<file path="config.mk">
export PLATFORM = ihp-sg13g2
export DESIGN_NAME = imem_boot_loader_flat
export DESIGN_NICKNAME = d
export VERILOG_FILES = /design/src/rtl/imem_boot_loader_pkg.sv /design/src/rtl/imem_boot_loader_if.sv /design/src/rtl/imem_boot_loader_word_packer.sv /design/src/rtl/imem_boot_loader.sv /design/src/flat_wrapper.sv
export SDC_FILE = /design/constraint.sdc
export NUM_CORES = 1
export LEC_CHECK = 0
export ABC_AREA = 0
export BUFFER_PORTS_ARGS = -buffer_cell sg13g2_buf_2
export CORE_MARGIN = 20
export CORE_UTILIZATION = 50
export DETAILED_ROUTE_END_ITERATION = 10
export GPL_TIMING_DRIVEN = 0
export HOLD_SLACK_MARGIN = 0.06
export PLACE_DENSITY = 0.76
export SYNTH_ARGS = -nofsm -noshare
export SYNTH_HDL_FRONTEND = slang
export SYNTH_SLANG_ARGS = --single-unit
</file>
<file path="constraint.sdc">
create_clock -name clk -period 2.1 [get_ports clk]
set_input_delay 0.42 -clock clk [delete_from_list [all_inputs] [get_ports clk]]
set_output_delay 0.42 -clock clk [all_outputs]
set_load 0.01 [all_outputs]
</file>
<file path="src/rtl/imem_boot_loader_pkg.sv">
// ---------------------------------------------------------------------------
// imem_boot_loader_pkg
// Shared types and parameter helpers for the instruction-memory boot loader.
//   loader_state_t : IDLE / LOAD / DRAIN / RUN
//   calc_beats     : input beats per instruction word
//   calc_max_words : instruction words that fit in the memory
//   width_ok       : true when the beat width divides the word width
// ---------------------------------------------------------------------------
package imem_boot_loader_pkg;

    typedef enum logic [1:0] {
        IDLE  = 2'd0,
        LOAD  = 2'd1,
        DRAIN = 2'd2,
        RUN   = 2'd3
    } loader_state_t;

    function automatic int unsigned calc_beats(int unsigned data_width, int unsigned in_width);
        return data_width / in_width;
    endfunction

    function automatic int unsigned calc_max_words(int unsigned mem_depth, int unsigned data_width);
        return (mem_depth * 8) / data_width;
    endfunction

    function automatic bit width_ok(int unsigned data_width, int unsigned in_width);
        return (in_width != 0) && (in_width <= data_width) && ((data_width % in_width) == 0);
    endfunction

endpackage

</file>
<file path="src/rtl/imem_boot_loader_if.sv">
// ---------------------------------------------------------------------------
// imem_boot_loader_if
// Bundles the input beat stream and the instruction-memory write port.
//   s_valid / s_data / s_ready            : beat stream (source -> loader)
//   imem_w_en / imem_wr_addr / imem_data_in : memory write port (loader -> memory)
// Modports:
//   slave  : the loader side (consumes beats, drives the write port)
//   master : the environment side (produces beats, observes the write port)
// ---------------------------------------------------------------------------
interface imem_boot_loader_if #(
    parameter int unsigned DATA_WIDTH = 32,
    parameter int unsigned IN_WIDTH   = 8,
    parameter int unsigned ADDR_WIDTH = 10
);
    logic                  s_valid;
    logic [IN_WIDTH-1:0]   s_data;
    logic                  s_ready;
    logic                  imem_w_en;
    logic [ADDR_WIDTH-1:0] imem_wr_addr;
    logic [DATA_WIDTH-1:0] imem_data_in;

    modport slave (
        input  s_valid, s_data,
        output s_ready, imem_w_en, imem_wr_addr, imem_data_in
    );

    modport master (
        output s_valid, s_data,
        input  s_ready, imem_w_en, imem_wr_addr, imem_data_in
    );
endinterface

</file>
<file path="src/rtl/imem_boot_loader_word_packer.sv">
// ---------------------------------------------------------------------------
// imem_boot_loader_word_packer
// Assembles IN_WIDTH beats into a DATA_WIDTH word, little-endian (first beat
// lands in the lowest lane).
//   clk, arst_n : clock, asynchronous active-low reset
//   clear       : discard any partial word and restart at lane 0
//   accept      : a beat is being consumed this cycle
//   beat        : the beat data
//   word        : the word including the beat currently being accepted
//   word_done   : high in the cycle the last lane of a word is accepted
// ---------------------------------------------------------------------------
module imem_boot_loader_word_packer #(
    parameter int unsigned DATA_WIDTH = 32,
    parameter int unsigned IN_WIDTH   = 8,
    parameter int unsigned BEATS      = 4
) (
    input  logic                  clk,
    input  logic                  arst_n,
    input  logic                  clear,
    input  logic                  accept,
    input  logic [IN_WIDTH-1:0]   beat,
    output logic [DATA_WIDTH-1:0] word,
    output logic                  word_done
);

    // Keep the counter at least one bit wide so BEATS == 1 still elaborates.
    localparam int unsigned    CNT_W = (BEATS > 1) ? $clog2(BEATS) : 1;
    localparam logic [CNT_W-1:0] LAST = CNT_W'(BEATS - 1);

    logic [CNT_W-1:0]      beat_cnt;
    logic [DATA_WIDTH-1:0] word_q;

    assign word_done = accept && (beat_cnt == LAST);

    // Merge the incoming beat into its lane so the completed word is
    // available in the same cycle the final beat is accepted.
    always_comb begin
        word = word_q;
        word[beat_cnt * IN_WIDTH +: IN_WIDTH] = beat;
    end

    always_ff @(posedge clk or negedge arst_n) begin
        if (!arst_n) begin
            beat_cnt <= '0;
            word_q   <= '0;
        end else if (clear) begin
            beat_cnt <= '0;
            word_q   <= '0;
        end else if (accept) begin
            word_q   <= word;
            beat_cnt <= word_done ? '0 : beat_cnt + 1'b1;
        end
    end

endmodule

</file>
<file path="src/rtl/imem_boot_loader.sv">
// ---------------------------------------------------------------------------
// imem_boot_loader
// Program-load engine between a narrow beat stream and the instruction-memory
// write port. Packs beats into words, writes them to consecutive addresses
// from BASE_ADDR, then holds the core released with prog_ack.
//   clk, arst_n  : clock, asynchronous active-low reset
//   prog_ready   : level; rising edge starts a load, low returns to idle
//   prog_len     : program length in words, sampled on the prog_ready rise
//   bus          : beat stream in, memory write port out (slave modport)
//   prog_ack     : program loaded, core may run
//   busy         : loading or draining
//   error        : sticky, requested length exceeds memory capacity
// ---------------------------------------------------------------------------
module imem_boot_loader
    import imem_boot_loader_pkg::*;
#(
    parameter int unsigned DATA_WIDTH = 32,
    parameter int unsigned IN_WIDTH   = 8,
    parameter int unsigned ADDR_WIDTH = 10,
    parameter int unsigned MEM_DEPTH  = 1024,
    parameter int unsigned BASE_ADDR  = 0
) (
    input  logic                  clk,
    input  logic                  arst_n,
    input  logic                  prog_ready,
    input  logic [ADDR_WIDTH:0]   prog_len,
    imem_boot_loader_if.slave     bus,
    output logic                  prog_ack,
    output logic                  busy,
    output logic                  error
);

    localparam int unsigned BEATS     = calc_beats(DATA_WIDTH, IN_WIDTH);
    localparam int unsigned MAX_WORDS = calc_max_words(MEM_DEPTH, DATA_WIDTH);
    localparam logic [ADDR_WIDTH-1:0] STEP = ADDR_WIDTH'(DATA_WIDTH / 8);
    localparam logic [ADDR_WIDTH-1:0] BASE = ADDR_WIDTH'(BASE_ADDR);

    if (!width_ok(DATA_WIDTH, IN_WIDTH)) begin : g_width_check
        $error("imem_boot_loader: IN_WIDTH must divide DATA_WIDTH");
    end

    loader_state_t         state;
    logic                  prog_ready_q;
    logic [ADDR_WIDTH:0]   len_q;
    logic [ADDR_WIDTH:0]   word_cnt;
    logic [ADDR_WIDTH-1:0] addr;
    logic [ADDR_WIDTH-1:0] wr_addr_q;
    logic [DATA_WIDTH-1:0] data_q;
    logic                  s_ready_q;
    logic                  w_en_q;

    logic                  ready_rise;
    logic                  beat_accept;
    logic                  packer_clear;
    logic                  word_done;
    logic [DATA_WIDTH-1:0] packed_word;

    assign ready_rise   = prog_ready & ~prog_ready_q;
    // A beat arriving in the same cycle as an abort is dropped with the
    // rest of the partial word, so it is not counted.
    assign beat_accept  = bus.s_valid & s_ready_q & prog_ready;
    assign packer_clear = (state != LOAD);

    imem_boot_loader_word_packer #(
        .DATA_WIDTH (DATA_WIDTH),
        .IN_WIDTH   (IN_WIDTH),
        .BEATS      (BEATS)
    ) u_packer (
        .clk        (clk),
        .arst_n     (arst_n),
        .clear      (packer_clear),
        .accept     (beat_accept),
        .beat       (bus.s_data),
        .word       (packed_word),
        .word_done  (word_done)
    );

    // Control FSM with registered outputs. The write address is captured
    // into its own register so the running address can advance while the
    // previous word is still on the write port (needed when BEATS == 1).
    // prog_ack is set from DRAIN or from RUN so it is always a full cycle
    // behind entry into the run phase.
    always_ff @(posedge clk or negedge arst_n) begin
        if (!arst_n) begin
            state        <= IDLE;
            prog_ready_q <= 1'b0;
            len_q        <= '0;
            word_cnt     <= '0;
            addr         <= BASE;
            wr_addr_q    <= BASE;
            data_q       <= '0;
            s_ready_q    <= 1'b0;
            w_en_q       <= 1'b0;
            prog_ack     <= 1'b0;
            busy         <= 1'b0;
            error        <= 1'b0;
        end else begin
            prog_ready_q <= prog_ready;
            w_en_q       <= 1'b0;
            unique case (state)
                IDLE: begin
                    s_ready_q <= 1'b0;
                    busy      <= 1'b0;
                    prog_ack  <= 1'b0;
                    if (ready_rise) begin
                        if (32'(prog_len) > MAX_WORDS) begin
                            error <= 1'b1;
                        end else if (prog_len == '0) begin
                            error <= 1'b0;
                            state <= RUN;
                        end else begin
                            error     <= 1'b0;
                            len_q     <= prog_len;
                            word_cnt  <= '0;
                            addr      <= BASE;
                            s_ready_q <= 1'b1;
                            busy      <= 1'b1;
                            state     <= LOAD;
                        end
                    end
                end
                LOAD: begin
                    if (!prog_ready) begin
                        s_ready_q <= 1'b0;
                        busy      <= 1'b0;
                        state     <= IDLE;
                    end else if (word_done) begin
                        w_en_q    <= 1'b1;
                        data_q    <= packed_word;
                        wr_addr_q <= addr;
                        addr      <= addr + STEP;
                        word_cnt  <= word_cnt + 1'b1;
                        if (word_cnt == len_q - 1'b1) begin
                            s_ready_q <= 1'b0;
                            state     <= DRAIN;
                        end
                    end
                end
                DRAIN: begin
                    busy <= 1'b0;
                    if (!prog_ready) begin
                        state <= IDLE;
                    end else begin
                        prog_ack <= 1'b1;
                        state    <= RUN;
                    end
                end
                RUN: begin
                    if (!prog_ready) begin
                        prog_ack <= 1'b0;
                        state    <= IDLE;
                    end else begin
                        prog_ack <= 1'b1;
                    end
                end
                default: state <= IDLE;
            endcase
        end
    end

    assign bus.s_ready      = s_ready_q;
    assign bus.imem_w_en    = w_en_q;
    assign bus.imem_wr_addr = wr_addr_q;
    assign bus.imem_data_in = data_q;

endmodule

</file>
<file path="src/flat_wrapper.sv">
// flat-port wrapper written by rule: the top's interface ports become plain ports
module imem_boot_loader_flat import imem_boot_loader_pkg::*;
#(
    parameter int unsigned DATA_WIDTH = 32,
    parameter int unsigned IN_WIDTH   = 8,
    parameter int unsigned ADDR_WIDTH = 10,
    parameter int unsigned MEM_DEPTH  = 1024,
    parameter int unsigned BASE_ADDR  = 0
)
  (clk, arst_n, prog_ready, prog_len, prog_ack, busy, error, bus_s_valid, bus_s_data, bus_s_ready, bus_imem_w_en, bus_imem_wr_addr, bus_imem_data_in);
  imem_boot_loader_if #(.DATA_WIDTH(DATA_WIDTH), .IN_WIDTH(IN_WIDTH), .ADDR_WIDTH(ADDR_WIDTH)) bus_i ();
  input  logic clk;
  input  logic arst_n;
  input  logic prog_ready;
  input  logic [ADDR_WIDTH:0] prog_len;
  output logic prog_ack;
  output logic busy;
  output logic error;
  input wire logic [$bits(bus_i.s_valid)-1:0] bus_s_valid;
  input wire logic [$bits(bus_i.s_data)-1:0] bus_s_data;
  output wire logic [$bits(bus_i.s_ready)-1:0] bus_s_ready;
  output wire logic [$bits(bus_i.imem_w_en)-1:0] bus_imem_w_en;
  output wire logic [$bits(bus_i.imem_wr_addr)-1:0] bus_imem_wr_addr;
  output wire logic [$bits(bus_i.imem_data_in)-1:0] bus_imem_data_in;
  assign bus_i.s_valid = bus_s_valid;
  assign bus_i.s_data = bus_s_data;
  assign bus_s_ready = bus_i.s_ready;
  assign bus_imem_w_en = bus_i.imem_w_en;
  assign bus_imem_wr_addr = bus_i.imem_wr_addr;
  assign bus_imem_data_in = bus_i.imem_data_in;
  imem_boot_loader #(.DATA_WIDTH(DATA_WIDTH), .IN_WIDTH(IN_WIDTH), .ADDR_WIDTH(ADDR_WIDTH), .MEM_DEPTH(MEM_DEPTH), .BASE_ADDR(BASE_ADDR)) u_core (.clk(clk), .arst_n(arst_n), .prog_ready(prog_ready), .prog_len(prog_len), .bus(bus_i), .prog_ack(prog_ack), .busy(busy), .error(error));
endmodule
</file>
# --- Word-level counts from Yosys, hierarchy flattened ---
# Index checks and enable logic that the tools add are counted.
op_classes:
  addsub: 5
  order_cmp: 1
  eq_ne: 16
  n_shift: 2
  muxes: 43
  bitwise: 6
  reduce_logical: 15
op_table:
  columns: ["cell", "n"]
  rows:
  - ["32-bit 2-to-1 mux", 2]
  - ["11-bit 2-to-1 mux", 5]
  - ["10-bit 2-to-1 mux", 5]
  - ["5-bit negator with 34-bit output", 1]
  - ["8-bit by 34-bit variable shift with 32-bit output (first input constant)", 1]
  - ["8-bit by 34-bit indexed part select with 32-bit output", 1]
  - ["32-bit bitwise mux", 1]
  - ["2-bit 2-to-1 mux", 11]
  - ["11-bit case mux with 2 select lines", 1]
  - ["10-bit case mux with 2 select lines", 1]
  - ["2-bit inequality test (second input constant)", 7]
  - ["1-bit 2-to-1 mux", 13]
  - ["11-bit by 1-bit adder with 11-bit output (second input constant)", 1]
  - ["11-bit == test", 1]
  - ["11-bit by 9-bit > comparator with 1-bit output (second input constant)", 1]
  - ["11-bit logical NOT", 1]
  - ["11-bit by 1-bit subtractor with 11-bit output (second input constant)", 1]
  - ["10-bit by 3-bit adder with 10-bit output (second input constant)", 1]
  - ["2-bit case mux with 4 select lines", 1]
  - ["2-bit == test (second input constant)", 3]
  - ["1-bit case mux with 3 select lines", 2]
  - ["2-bit AND reduction", 3]
  - ["3-bit AND reduction", 2]
  - ["6-bit AND reduction", 1]
  - ["other kinds (14)", 21]
word_totals:
  register_bits: 116
  inputBits: 23
  output_inout_bits: 47
  wordCells: 102

# --- Depth between registers and ports, before layout ---
# Gate-level depths: netlist of run 1.
depth:
  word_depth: 6
  ltp_mapped: 11
  depth_no_buf: 7

# --- By module ---
# A second synthesis of run 1 with hierarchy kept.
hier_totals:
  hier_cells: 483
  area_unflattened_um2: 9895.7
modules_own_cells:
  columns: ["mod", "instances", "cells_each", "area_per_inst_um2", "seq_area_each_um2"]
  rows:
  - ["imem_boot_loader", 1, 310, 6461.1, 3821.1]
  - ["imem_boot_loader_word_packer", 1, 173, 3434.7, 1665.6]

# --- Worst setup path before layout of run 1 ---
# No wires, ideal clock.
synth_path:
  path_type: "input to register"
  from: "input prog_len[2]"
  to: "register u_core.addr[4]"
  setup_ns: 0.123
  arrival_time_ns: 1.299
  t_required_ns: 1.977
  path_slack_ns: 0.678
  path_stages: 8
  n_path_buf: 2
  cell_sequence: "nor4_1 -> a21oi_1 -> nor4_2 -> nor2_1 -> buf_4 -> buf_8 -> o21ai_1 -> o21ai_1"
synth_via:
  elab_chain_len: 3
  word_cells_on_any_way: 5
  cone_classes: "1 x order compare; 2 x eq/ne; 2 x reduce/logical"
synth_lines:
  columns: ["element", "line", "source"]
  rows:
  - ["start, declared", "flat_wrapper.sv:15", "input logic [ADDR_WIDTH:0] prog_len;"]
  - ["11-bit by 9-bit > comparator with 1-bit output / 11-bit logical NOT (equally long branches)", "imem_boot_loader.sv:106, imem_boot_loader.sv:108", null]
  - ["2-bit inequality test (no source line)", null, null]
  - ["6-bit AND reduction (no source line) *", null, null]
  - ["end signal, assigned", "imem_boot_loader.sv:131", "addr <= addr + STEP;"]
  - ["end, declared", "imem_boot_loader.sv:46", "logic [ADDR_WIDTH-1:0] addr;"]
# Every way passes the cells marked *; elsewhere a longest branch is shown, timed or not.
# A chain may end at the register's enable or synchronous reset.

# --- Worst setup path in the final report of run 1 ---
layout_path:
  from: "register u_core.state[1]"
  to: "register u_core.addr[4]"
layout_via:
  elab_chain_len: 3
  word_cells_on_any_way: 10
  cone_classes: "6 x eq/ne; 1 x mux; 3 x reduce/logical"
layout_lines:
  columns: ["element", "line", "source"]
  rows:
  - ["start, declared", "imem_boot_loader.sv:42", "loader_state_t state;"]
  - ["start signal, assigned", "imem_boot_loader.sv:85", "state <= IDLE;"]
  - ["start signal, assigned", "imem_boot_loader.sv:110", "state <= RUN;"]
  - ["start signal, assigned", "imem_boot_loader.sv:118", "state <= LOAD;"]
  - ["2-bit by 1-bit == test with 1-bit output / 2-bit logical NOT (equally long branches)", "imem_boot_loader.sv:100", "unique case (state)"]
  - ["2-bit inequality test (no source line), or another cell as far along", null, null]
  - ["6-bit AND reduction (no source line)", null, null]
# Parallel ways exist; a longest one is shown, timed or not.

==> results of run 1 <==
==> cells in the mapped netlist (2+ instances only) <==
cell and number:
or3_1 2, and3_1 2, a21oi_1 37, buf_1 15, xor2_1 2, nor2b_1 5, or2_1 6, or4_1 3
nand2b_1 4, nor3_2 3, a22oi_1 16, nand4_1 3, nor4_1 8, buf_8 2, buf_4 5, a21o_1 5
nand2_1 28, dfrbpq_1 104, and2_1 7, inv_1 24, nor3_1 6, o21ai_1 28, xnor2_1 7, nand3_1 10
nor2_1 24, mux2_1 54, nor2_2 2, buf_2 8
==> layout make-up <==
type | instances | area share
tie cells | 2 | 0.00148
inverters | 25 | 0.0140
plain buffers | 30 | 0.0306
repair buffers | 98 | 0.0846
flip-flops and latches | 104 | 0.518
clock inverters | 8 | 0.00443
clock buffers | 17 | 0.0398
multi-input cells | 267 | 0.307
==> final timing paths <==
kind / endpoint / cells after the start / start
worst max-delay path: u_core.addr[4] / 10 / u_core.state[1]
worst min-delay path: u_core.prog_ready_q / 1 / prog_ready
worst min register to register: u_core.bus.imem_wr_addr[2] / 2 / u_core.bus.imem_wr_addr[2]
worst max register to register: u_core.addr[4] / 10 / u_core.state[1]
max in group asynchronous: u_core.u_packer.word_q[14] / 5 / arst_n
min in group asynchronous: u_core.u_packer.word_q[7] / 2 / arst_n
==> worst max-delay path, stage by stage (launching register included) <==
cell	delay (ns)
dfrbpq_1	0.21
inv_1	0.12
nand3_1	0.18
nor4_2	0.34
nor2_1	0.10
buf_4	0.10
buf_1	0.16
buf_8	0.12
buf_1	0.15
o21ai_1	0.15
o21ai_1	0.07
==> where the power goes <==
part | total [mW] | switching [mW] | internal (mW)
clock | 1.06 | 0.476 | 0.587
sequential | 2.77 | 0.0337 | 2.74
combinational | 0.219 | 0.111 | 0.108
==> stage by stage <==
stage / worst slack, ns / cell area (um2) / hold WS [ns] / std cells
CTS: 0.286 / 9840 / 0.173 / 551
global placement: 0.171 / 9180 / 0.276 / 495
floorplan: 0.678 / 8570 / 0.265 / 428
global route: 0.138 / 9840 / 0.156 / 551
detailed placement: 0.0570 / 9400 / 0.278 / 526
finish: 0.289 / 9840 / 0.182 / 551
==> routing by layer <==
layer	routed length [um]	vias to the layer above	track usage
Metal3	6410	81	0.107
Metal1	-	1810	-
Metal2	8540	1590	0.200
Metal5	0	-	0
Metal4	577	0	0.000945
==> registers in the layout (all words and copies together), names as in the netlist, 2 cells and up <==
register / cells
u_core.word_cnt: 11
u_core.len_q: 11
u_core.u_packer.word_q: 24
u_core.addr: 8
u_core.state: 2
u_core.bus.imem_wr_addr: 8
u_core.u_packer.beat_cnt: 2
u_core.bus.imem_data_in: 32
==> cells by family after synthesis <==
family          synth area share
flops                      0.595
mux                        0.114
xor+xnor                  0.0153
compound gates            0.0982
simple gates               0.125
other cells             0.000848
buf+inv                   0.0513
==> impl_metrics.py, run 1 <==
metrics = {
    "run_status": {
        "outcome": "finished, violations left",
        "violations": "max-fanout violations",
    },
    "floorplanning": {
        "tap_cells": 0,
        "die_y_um": 171,
        "num_rows": 33,
        "die_w_um": 171,
        "die-area_um2": 29200,
        "design.core.area_um2": 16300,
        "ios": 70,
        "initial_core_util": 0.526,
    },
    "cts": {
        "root_buffer": "buf_4",
        "cts_made_buffers": 17,
        "cts_setup_buffers": 0,
        "cts_resized": 0,
        "clock-sinks": 104,
        "clk_pin_slew_ns": 0.04,
        "clock_latency_ns": 0.34,
        "clock_path_buffers": 2,
        "cts_tree": "done",
        "ctsHoldBuffers": 0,
        "htreeDepth": 4,
    },
    "synth": {
        "ys.flop_type": "dfrbpq_1",
        "ys_ff_latch": 104,
        "synth.top_cell.area_share": 0.595,
        "syn_area_um2": 8560,
        "yosys-top-cells-area": "dfrbpq_1, mux2_1, a21oi_1",
        "syn_inst": 427,
        "seq_area_frac_synth": 0.595,
        "syn_avg_cell_area_um2": 20.1,
        "ys_warn_count": 1,
        "yosys.area.top_type": "dfrbpq_1",
        "yosysUniqueCellTypes": 35,
    },
    "layout": {
        "drive_above_1_share": 0.194,
        "antennaDiodeCount": 0,
        "syn2layout_area_growth_pct": 14.9,
        "nFillCells": 820,
        "fin_util": 0.604,
        "multi_input_area_um2": 3020,
        "final_cell_mix": "dfrbpq_1, buf_2, mux2_1",
        "final_nets": 568,
        "layout_commonest_cell": "dfrbpq_1",
        "seq_area_um2": 5090,
    },
    "sta": {
        "min_period_over_period": 0.862,
        "skew_ns": 0.00830,
        "fmaxAchievable_mhz": 552,
        "worst_pin_slew_ns": 0.381,
        "layout_min_cycle_time_ns": 1.81,
        "rsz0062_at_grt": "false",
        "drv_fanout": 1,
        "hold_violations": 0,
        "finalMaxSlewViolations": 0,
        "maxSlewHeadroom": 0.848,
        "tns_ns": 0,
        "setup_viol": 0,
    },
    "route": {
        "finalWirelength_mm": 15.5,
        "drc": 0,
        "wl_per_cell_um": 28.2,
        "drtIter0Drc": 177,
        "vias": 3481,
        "viasPerCell": 6.32,
        "drt-pass1-iter-count": 4,
        "final_antenna_net_count": 0,
    },
    "place": {
        "dp_hpwl_mm": 12.0,
        "gp_congestion": 0.481,
        "port_buffers": 67,
    },
    "flow_run": {
        "drv_cap": 0,
    },
    "global_routing": {
        "grt-ovfl-total": 0,
        "grt_max_degree": 17,
        "first_global_vias": 3612,
        "antenna_found_initial": 0,
        "grt_usage": 0.0743,
        "grt_pass1_wl_mm": 24.4,
    },
    "power": {
        "worst_ir_drop_vdd_uv": 5680,
        "p_leak_nw": 461,
        "power_mw": 4.05,
        "p_per_area_nw_per_um2": 412,
    },
    "setup_path": {
        "arrival_ns": 2.03,
        "crit_fanout": 8,
        "rrSetupSlack_ns": 0.29,
        "crit_type": "flip-flop to flip-flop",
        "end_kind": "flip-flop",
        "cp_data_required_time_ns": 2.32,
        "startpoint_type": "flip-flop",
    },
    "min_path": {
        "hold_path.class": "primary input to flip-flop",
    },
}
No activity file was read; power rests on OpenSTA's default activity.
==> run 2, diff against run 1 <==
CTS_BUF_LIST = sg13g2_buf_16   (was default)
==> run 2 against run 1 <==
  * Largest cell class unchanged
  * Via count shrank 0.55%
  * The run still ends with max-fanout violations unresolved
  * Count of clock-buffer cells in the layout is the same
  * Maximum frequency shrank 0.11%
  * Worst setup slack lost 0.0020 ns
  * Hold slack gained 0.10 ns
  * Register-to-register slack gained 0.05 ns
  * Flip-flop and latch count is the same
  * Sequential share of layout area shrank 1.9 points
  * Sequential power is essentially flat
  * First-iteration DRC count shrank 11%
  * Power grew 17%
==> impl_metrics.py, run 2 (synthesis gave the netlist of run 1 again) <==
metrics = {
    "layout": {
        "final_nets": 568,
        "final_cell_mix": "dfrbpq_1, buf_2, mux2_1",
        "layout_commonest_cell": "dfrbpq_1",
        "drive_above_1_share": 0.194,
        "antennaDiodeCount": 0,
        "syn2layout_area_growth_pct": 19.3,
        "largest_reg_flops": 32,
    },
    "power": {
        "p_seq_frac": 0.585,
        "p_leak_nw": 452,
        "worst_ir_drop_vdd_uv": 6990,
        "p_sw_frac": 0.152,
        "power_mw": 4.76,
        "p_sw_mw": 0.722,
        "p_int_mw": 4.03,
        "p_per_area_nw_per_um2": 465,
        "clkPwrFrac": 0.370,
        "pwr-share-comb": 0.046,
    },
    "sta": {
        "rsz0062_at_grt": "false",
        "min_period_over_period": 0.863,
        "setup_viol": 0,
        "hold_violations": 0,
        "drv_fanout": 1,
        "layout_min_cycle_time_ns": 1.81,
        "maxSlewHeadroom": 0.850,
        "skew_ns": 0.00647,
        "worst_pin_slew_ns": 0.376,
        "finalMaxSlewViolations": 0,
        "tns_ns": 0,
        "fmaxAchievable_mhz": 552,
    },
    "min_path": {
        "hold_path.class": "flip-flop to flip-flop",
    },
    "cts": {
        "root_buffer": "buf_16",
        "clock-sinks": 104,
        "cts_made_buffers": 17,
        "clock_latency_ns": 0.22,
        "cts_resized": 0,
        "clock_path_buffers": 2,
        "ctsHoldBuffers": 0,
        "cts_setup_buffers": 0,
        "htreeDepth": 4,
        "clk_pin_slew_ns": 0.02,
        "cts_tree": "done",
    },
    "setup_path": {
        "critPathLaunch": "prog_len[2]",
        "arrival_ns": 1.90,
        "cp_data_required_time_ns": 2.19,
        "startpoint_type": "primary input",
        "crit_fanout": 8,
        "worstReg2RegStart": "u_core.state[1]",
        "rrSetupSlack_ns": 0.34,
        "worstSetupEndpoint": "u_core.addr[8]",
        "slowest_delay_ns": 0.32,
        "crit_type": "primary input to flip-flop",
        "end_kind": "flip-flop",
        "crit_cells": 11,
        "reg2reg_to": "u_core.addr[8]",
        "ff2ff_path_depth": 10,
        "cpMaxStageDelayCell": "nor4_2",
        "cp_top_family": "buffers and inverters",
        "crit_chain": "buf_2 > nor4_1 > a21oi_1 > nor4_2 > nor2_1 > buf_4 > buf_1 > buf_8 > buf_1 > o21ai_1 > o21ai_1",
        "path_buf_inv": 5,
    },
    "global_routing": {
        "antenna_found_initial": 0,
        "grt_usage": 0.0747,
        "grt-ovfl-total": 0,
        "first_global_vias": 3634,
        "grt_max_degree": 17,
        "grt_pass1_wl_mm": 24.5,
    },
    "floorplanning": {
        "design.core.area_um2": 16300,
        "tap_cells": 0,
        "ios": 70,
        "die_y_um": 171,
        "die_w_um": 171,
        "initial_core_util": 0.526,
        "die-area_um2": 29200,
        "num_rows": 33,
    },
    "route": {
        "finalWirelength_mm": 15.5,
        "vias": 3462,
        "wl_per_cell_um": 28.1,
        "drc": 0,
        "viasPerCell": 6.28,
        "drt-pass1-iter-count": 4,
        "final_antenna_net_count": 0,
        "drtIter0Drc": 157,
    },
    "flow_run": {
        "drv_cap": 0,
    },
    "run_status": {
        "outcome": "finished, violations left",
        "violations": "max-fanout violations",
    },
    "place": {
        "gp_congestion": 0.481,
        "dp_hpwl_mm": 12.0,
        "port_buffers": 67,
    },
}
[run 2: cell types whose count changed in the layout (fill, tap and decap cells not counted)]
cell,previous run,this run
buf_8,18,2
buf_16,0,17
buf_4,6,5
[run 2: worst min-delay path, stage by stage, from the launching register on]
cell and delay, ns:
dfrbpq_1 0.17, nand2_1 0.04, o21ai_1 0.04
[run 2: worst min path at each step]
stage,startpoint,endpoint,slack [ns],depth (start not counted)
floorplan,u_core.len_q[10],u_core.len_q[10],0.27,1
detailed placement,u_core.bus.imem_wr_addr[2],u_core.bus.imem_wr_addr[2],0.28,2
finish,u_core.bus.imem_wr_addr[2],u_core.bus.imem_wr_addr[2],0.28,2
global placement,u_core.bus.imem_wr_addr[2],u_core.bus.imem_wr_addr[2],0.28,2
CTS,u_core.bus.imem_wr_addr[2],u_core.bus.imem_wr_addr[2],0.29,2
global route,prog_ready,u_core.prog_ready_q,0.29,1
[run 2: layout make-up]
type,count,area (um2)
clock inverter,8,43.5
timing repair buffer,98,833
sequential,104,5090
fill,779,6070
tie,2,14.5
clock buffer,17,771
multi-input combinational,267,3020
inverter,25,138
buffer,30,301
[run 2: metal layers]
metal   vias to the layer above  track usage  routed length (um)
Metal5                        -            0                   0
Metal4                        0     0.000630                 418
Metal3                       60        0.109                6490
Metal2                     1596        0.199                8570
Metal1                     1806            -                   -
[run 2: per-stage QoR]
stage          hold slack (ns)  cells  worst slack [ns]  cell area, um2   util
6_report                 0.282    551             0.288           10200  0.627
2_1_floorplan            0.265    428             0.678            8570      -
4_1_cts                  0.286    551             0.271           10200  0.627
3_3_place_gp             0.276    495             0.171            9180  0.564
3_5_place_dp             0.278    526            0.0570            9400  0.577
5_1_grt                  0.287    551            0.0966           10200  0.627
[run 2: power groups by stage]
stage	sequential, mW	combinational [mW]	clock, mW
floorplan	2.79	0.137	0
global placement	2.81	0.202	0
detailed placement	2.80	0.217	0
CTS	2.78	0.219	1.78
global route	2.78	0.242	1.85
finish	2.78	0.218	1.76
==> run 3, diff against run 2 <==
CTS_BUF_LIST = sg13g2_buf_8   (was sg13g2_buf_16)
==> run 3 against run 2 <==
  * The flow still finishes with violations (max-fanout violations)
  * Core utilization down 2.3 points
  * Critical endpoint is now u_core.addr[4]
  * Wire length up 0.33%
  * Register-to-register slack worse by 0.06 ns
  * Final cell count unchanged
  * Worst setup slack worse by 0.021 ns
  * Flip-flop and latch count unchanged
  * Global-route usage about the same
==> impl_metrics.py, run 3 (synthesis gave the netlist of run 1 again) <==
metrics = {
    "global_routing": {
        "top_usage_layer": "Metal2",
        "use_metal2": 0.200,
        "grt_max_degree": 17,
        "antenna_found_initial": 0,
        "grt_pass1_wl_mm": 24.4,
        "grt_usage": 0.0743,
        "first_global_vias": 3612,
        "grt-ovfl-total": 0,
        "grt_util_metal3": 0.107,
        "metal4_usage": 0.000945,
    },
    "place": {
        "port_buffers": 67,
        "pre_cts_ws_ns": 0.0570,
        "dpl.cell_count": 526,
        "dp_hpwl_mm": 12.0,
        "gp_congestion": 0.481,
    },
    "cts": {
        "clk_pin_slew_ns": 0.03,
        "root_buffer": "buf_8",
        "cts_setup_buffers": 0,
        "cts_tree": "done",
        "cts_made_buffers": 17,
        "clock-sinks": 104,
        "htreeDepth": 4,
        "cts_resized": 0,
        "ctsHoldBuffers": 0,
        "clock_latency_ns": 0.23,
        "clock_path_buffers": 2,
    },
    "route": {
        "drc": 0,
        "viasPerCell": 6.31,
        "drtIter0Drc": 178,
        "wl_per_cell_um": 28.2,
        "vias": 3476,
        "drt-pass1-iter-count": 4,
        "finalWirelength_mm": 15.5,
        "final_antenna_net_count": 0,
    },
    "layout": {
        "final_nets": 568,
        "final_cell_mix": "dfrbpq_1, buf_2, mux2_1",
        "final_cells": 551,
        "syn2layout_area_growth_pct": 15.0,
        "layout_commonest_cell": "dfrbpq_1",
        "antennaDiodeCount": 0,
        "largest_reg_flops": 32,
        "drive_above_1_share": 0.194,
    },
    "floorplanning": {
        "ios": 70,
        "num_rows": 33,
        "design.core.area_um2": 16300,
        "die_y_um": 171,
        "die-area_um2": 29200,
        "die_w_um": 171,
        "tap_cells": 0,
        "initial_core_util": 0.526,
    },
    "run_status": {
        "outcome": "finished, violations left",
        "violations": "max-fanout violations",
    },
    "setup_path": {
        "crit_chain": "buf_2 > nor4_1 > a21oi_1 > nor4_2 > nor2_1 > buf_4 > buf_1 > buf_8 > buf_1 > o21ai_1 > o21ai_1",
        "slowest_delay_ns": 0.33,
        "startpoint_type": "primary input",
        "crit_type": "primary input to flip-flop",
        "crit_fanout": 8,
        "critPathLaunch": "prog_len[3]",
        "worstReg2RegStart": "u_core.state[1]",
        "arrival_ns": 1.94,
        "cp_data_required_time_ns": 2.21,
        "cpMaxStageDelayCell": "nor4_2",
        "end_kind": "flip-flop",
    },
    "sta": {
        "rsz0062_at_grt": "false",
        "fmaxAchievable_mhz": 545,
        "drv_fanout": 1,
        "finalMaxSlewViolations": 0,
        "layout_min_cycle_time_ns": 1.83,
        "min_period_over_period": 0.873,
        "setup_viol": 0,
        "finalWorstSetupSlack_ns": 0.267,
        "worst_pin_slew_ns": 0.379,
        "maxSlewHeadroom": 0.849,
        "hold_violations": 0,
        "skew_ns": 0.00319,
        "tns_ns": 0,
    },
    "flow_run": {
        "drv_cap": 0,
    },
    "min_path": {
        "hold_path.class": "flip-flop to flip-flop",
        "hp-start": "u_core.bus.imem_wr_addr[2]",
    },
    "power": {
        "p_per_area_nw_per_um2": 413,
        "p_leak_nw": 461,
        "worst_ir_drop_vdd_uv": 6460,
    },
}
-- run 3: worst paths after layout --
kind / endpoint / slack, ns / cells past startpoint
min in group asynchronous: u_core.u_packer.word_q[7] / 0.53 / 2
min reg2reg: u_core.bus.imem_wr_addr[2] / 0.28 / 2
min: u_core.bus.imem_wr_addr[2] / 0.28 / 2
max in group asynchronous: u_core.u_packer.word_q[14] / 0.82 / 5
max: u_core.addr[4] / 0.27 / 11
max reg2reg: u_core.addr[4] / 0.28 / 10
-- run 3: report_power, final --
group	switching [mW]	internal, mW	total (mW)
Sequential	0.0338	2.74	2.77
Combinational	0.111	0.108	0.219
Clock	0.476	0.602	1.08
-- run 3: cell type report --
| type | instances | area (um2) |
|---|---|---|
| Timing Repair Buffer | 98 | 833 |
| Clock buffer | 17 | 401 |
| Inverter | 25 | 138 |
| Tie cell | 2 | 14.5 |
| Multi-Input combinational cell | 267 | 3020 |
| Sequential cell | 104 | 5090 |
| Clock inverter | 8 | 43.5 |
| Buffer | 30 | 301 |
| Fill cell | 819 | 6440 |
-- run 3: critical path, delay by kind of cell --
family | cells | cell delay [ns]
buffers and inverters | 5 | 0.60
AND/OR/NAND/NOR | 3 | 0.58
AO/OA/AOI/OAI | 3 | 0.34
-- run 3: metrics by stage --
| step | utilization | hold WS [ns] | power [mW] | instance area, um2 |
|---|---|---|---|---|
| 2_1_floorplan | - | 0.265 | 2.93 | 8570 |
| 3_3_place_gp | 0.564 | 0.276 | 3.01 | 9180 |
| 3_5_place_dp | 0.577 | 0.278 | 3.02 | 9400 |
| 4_1_cts | 0.605 | 0.283 | 4.09 | 9850 |
| 5_1_grt | 0.605 | 0.275 | 4.18 | 9850 |
| 6_report | 0.605 | 0.284 | 4.07 | 9850 |
-- run 3: routing by layer --
layer,routed length (um),share of wire
Metal5,19,0.0012
Metal2,8600,0.55
Metal3,6380,0.41
Metal4,526,0.034
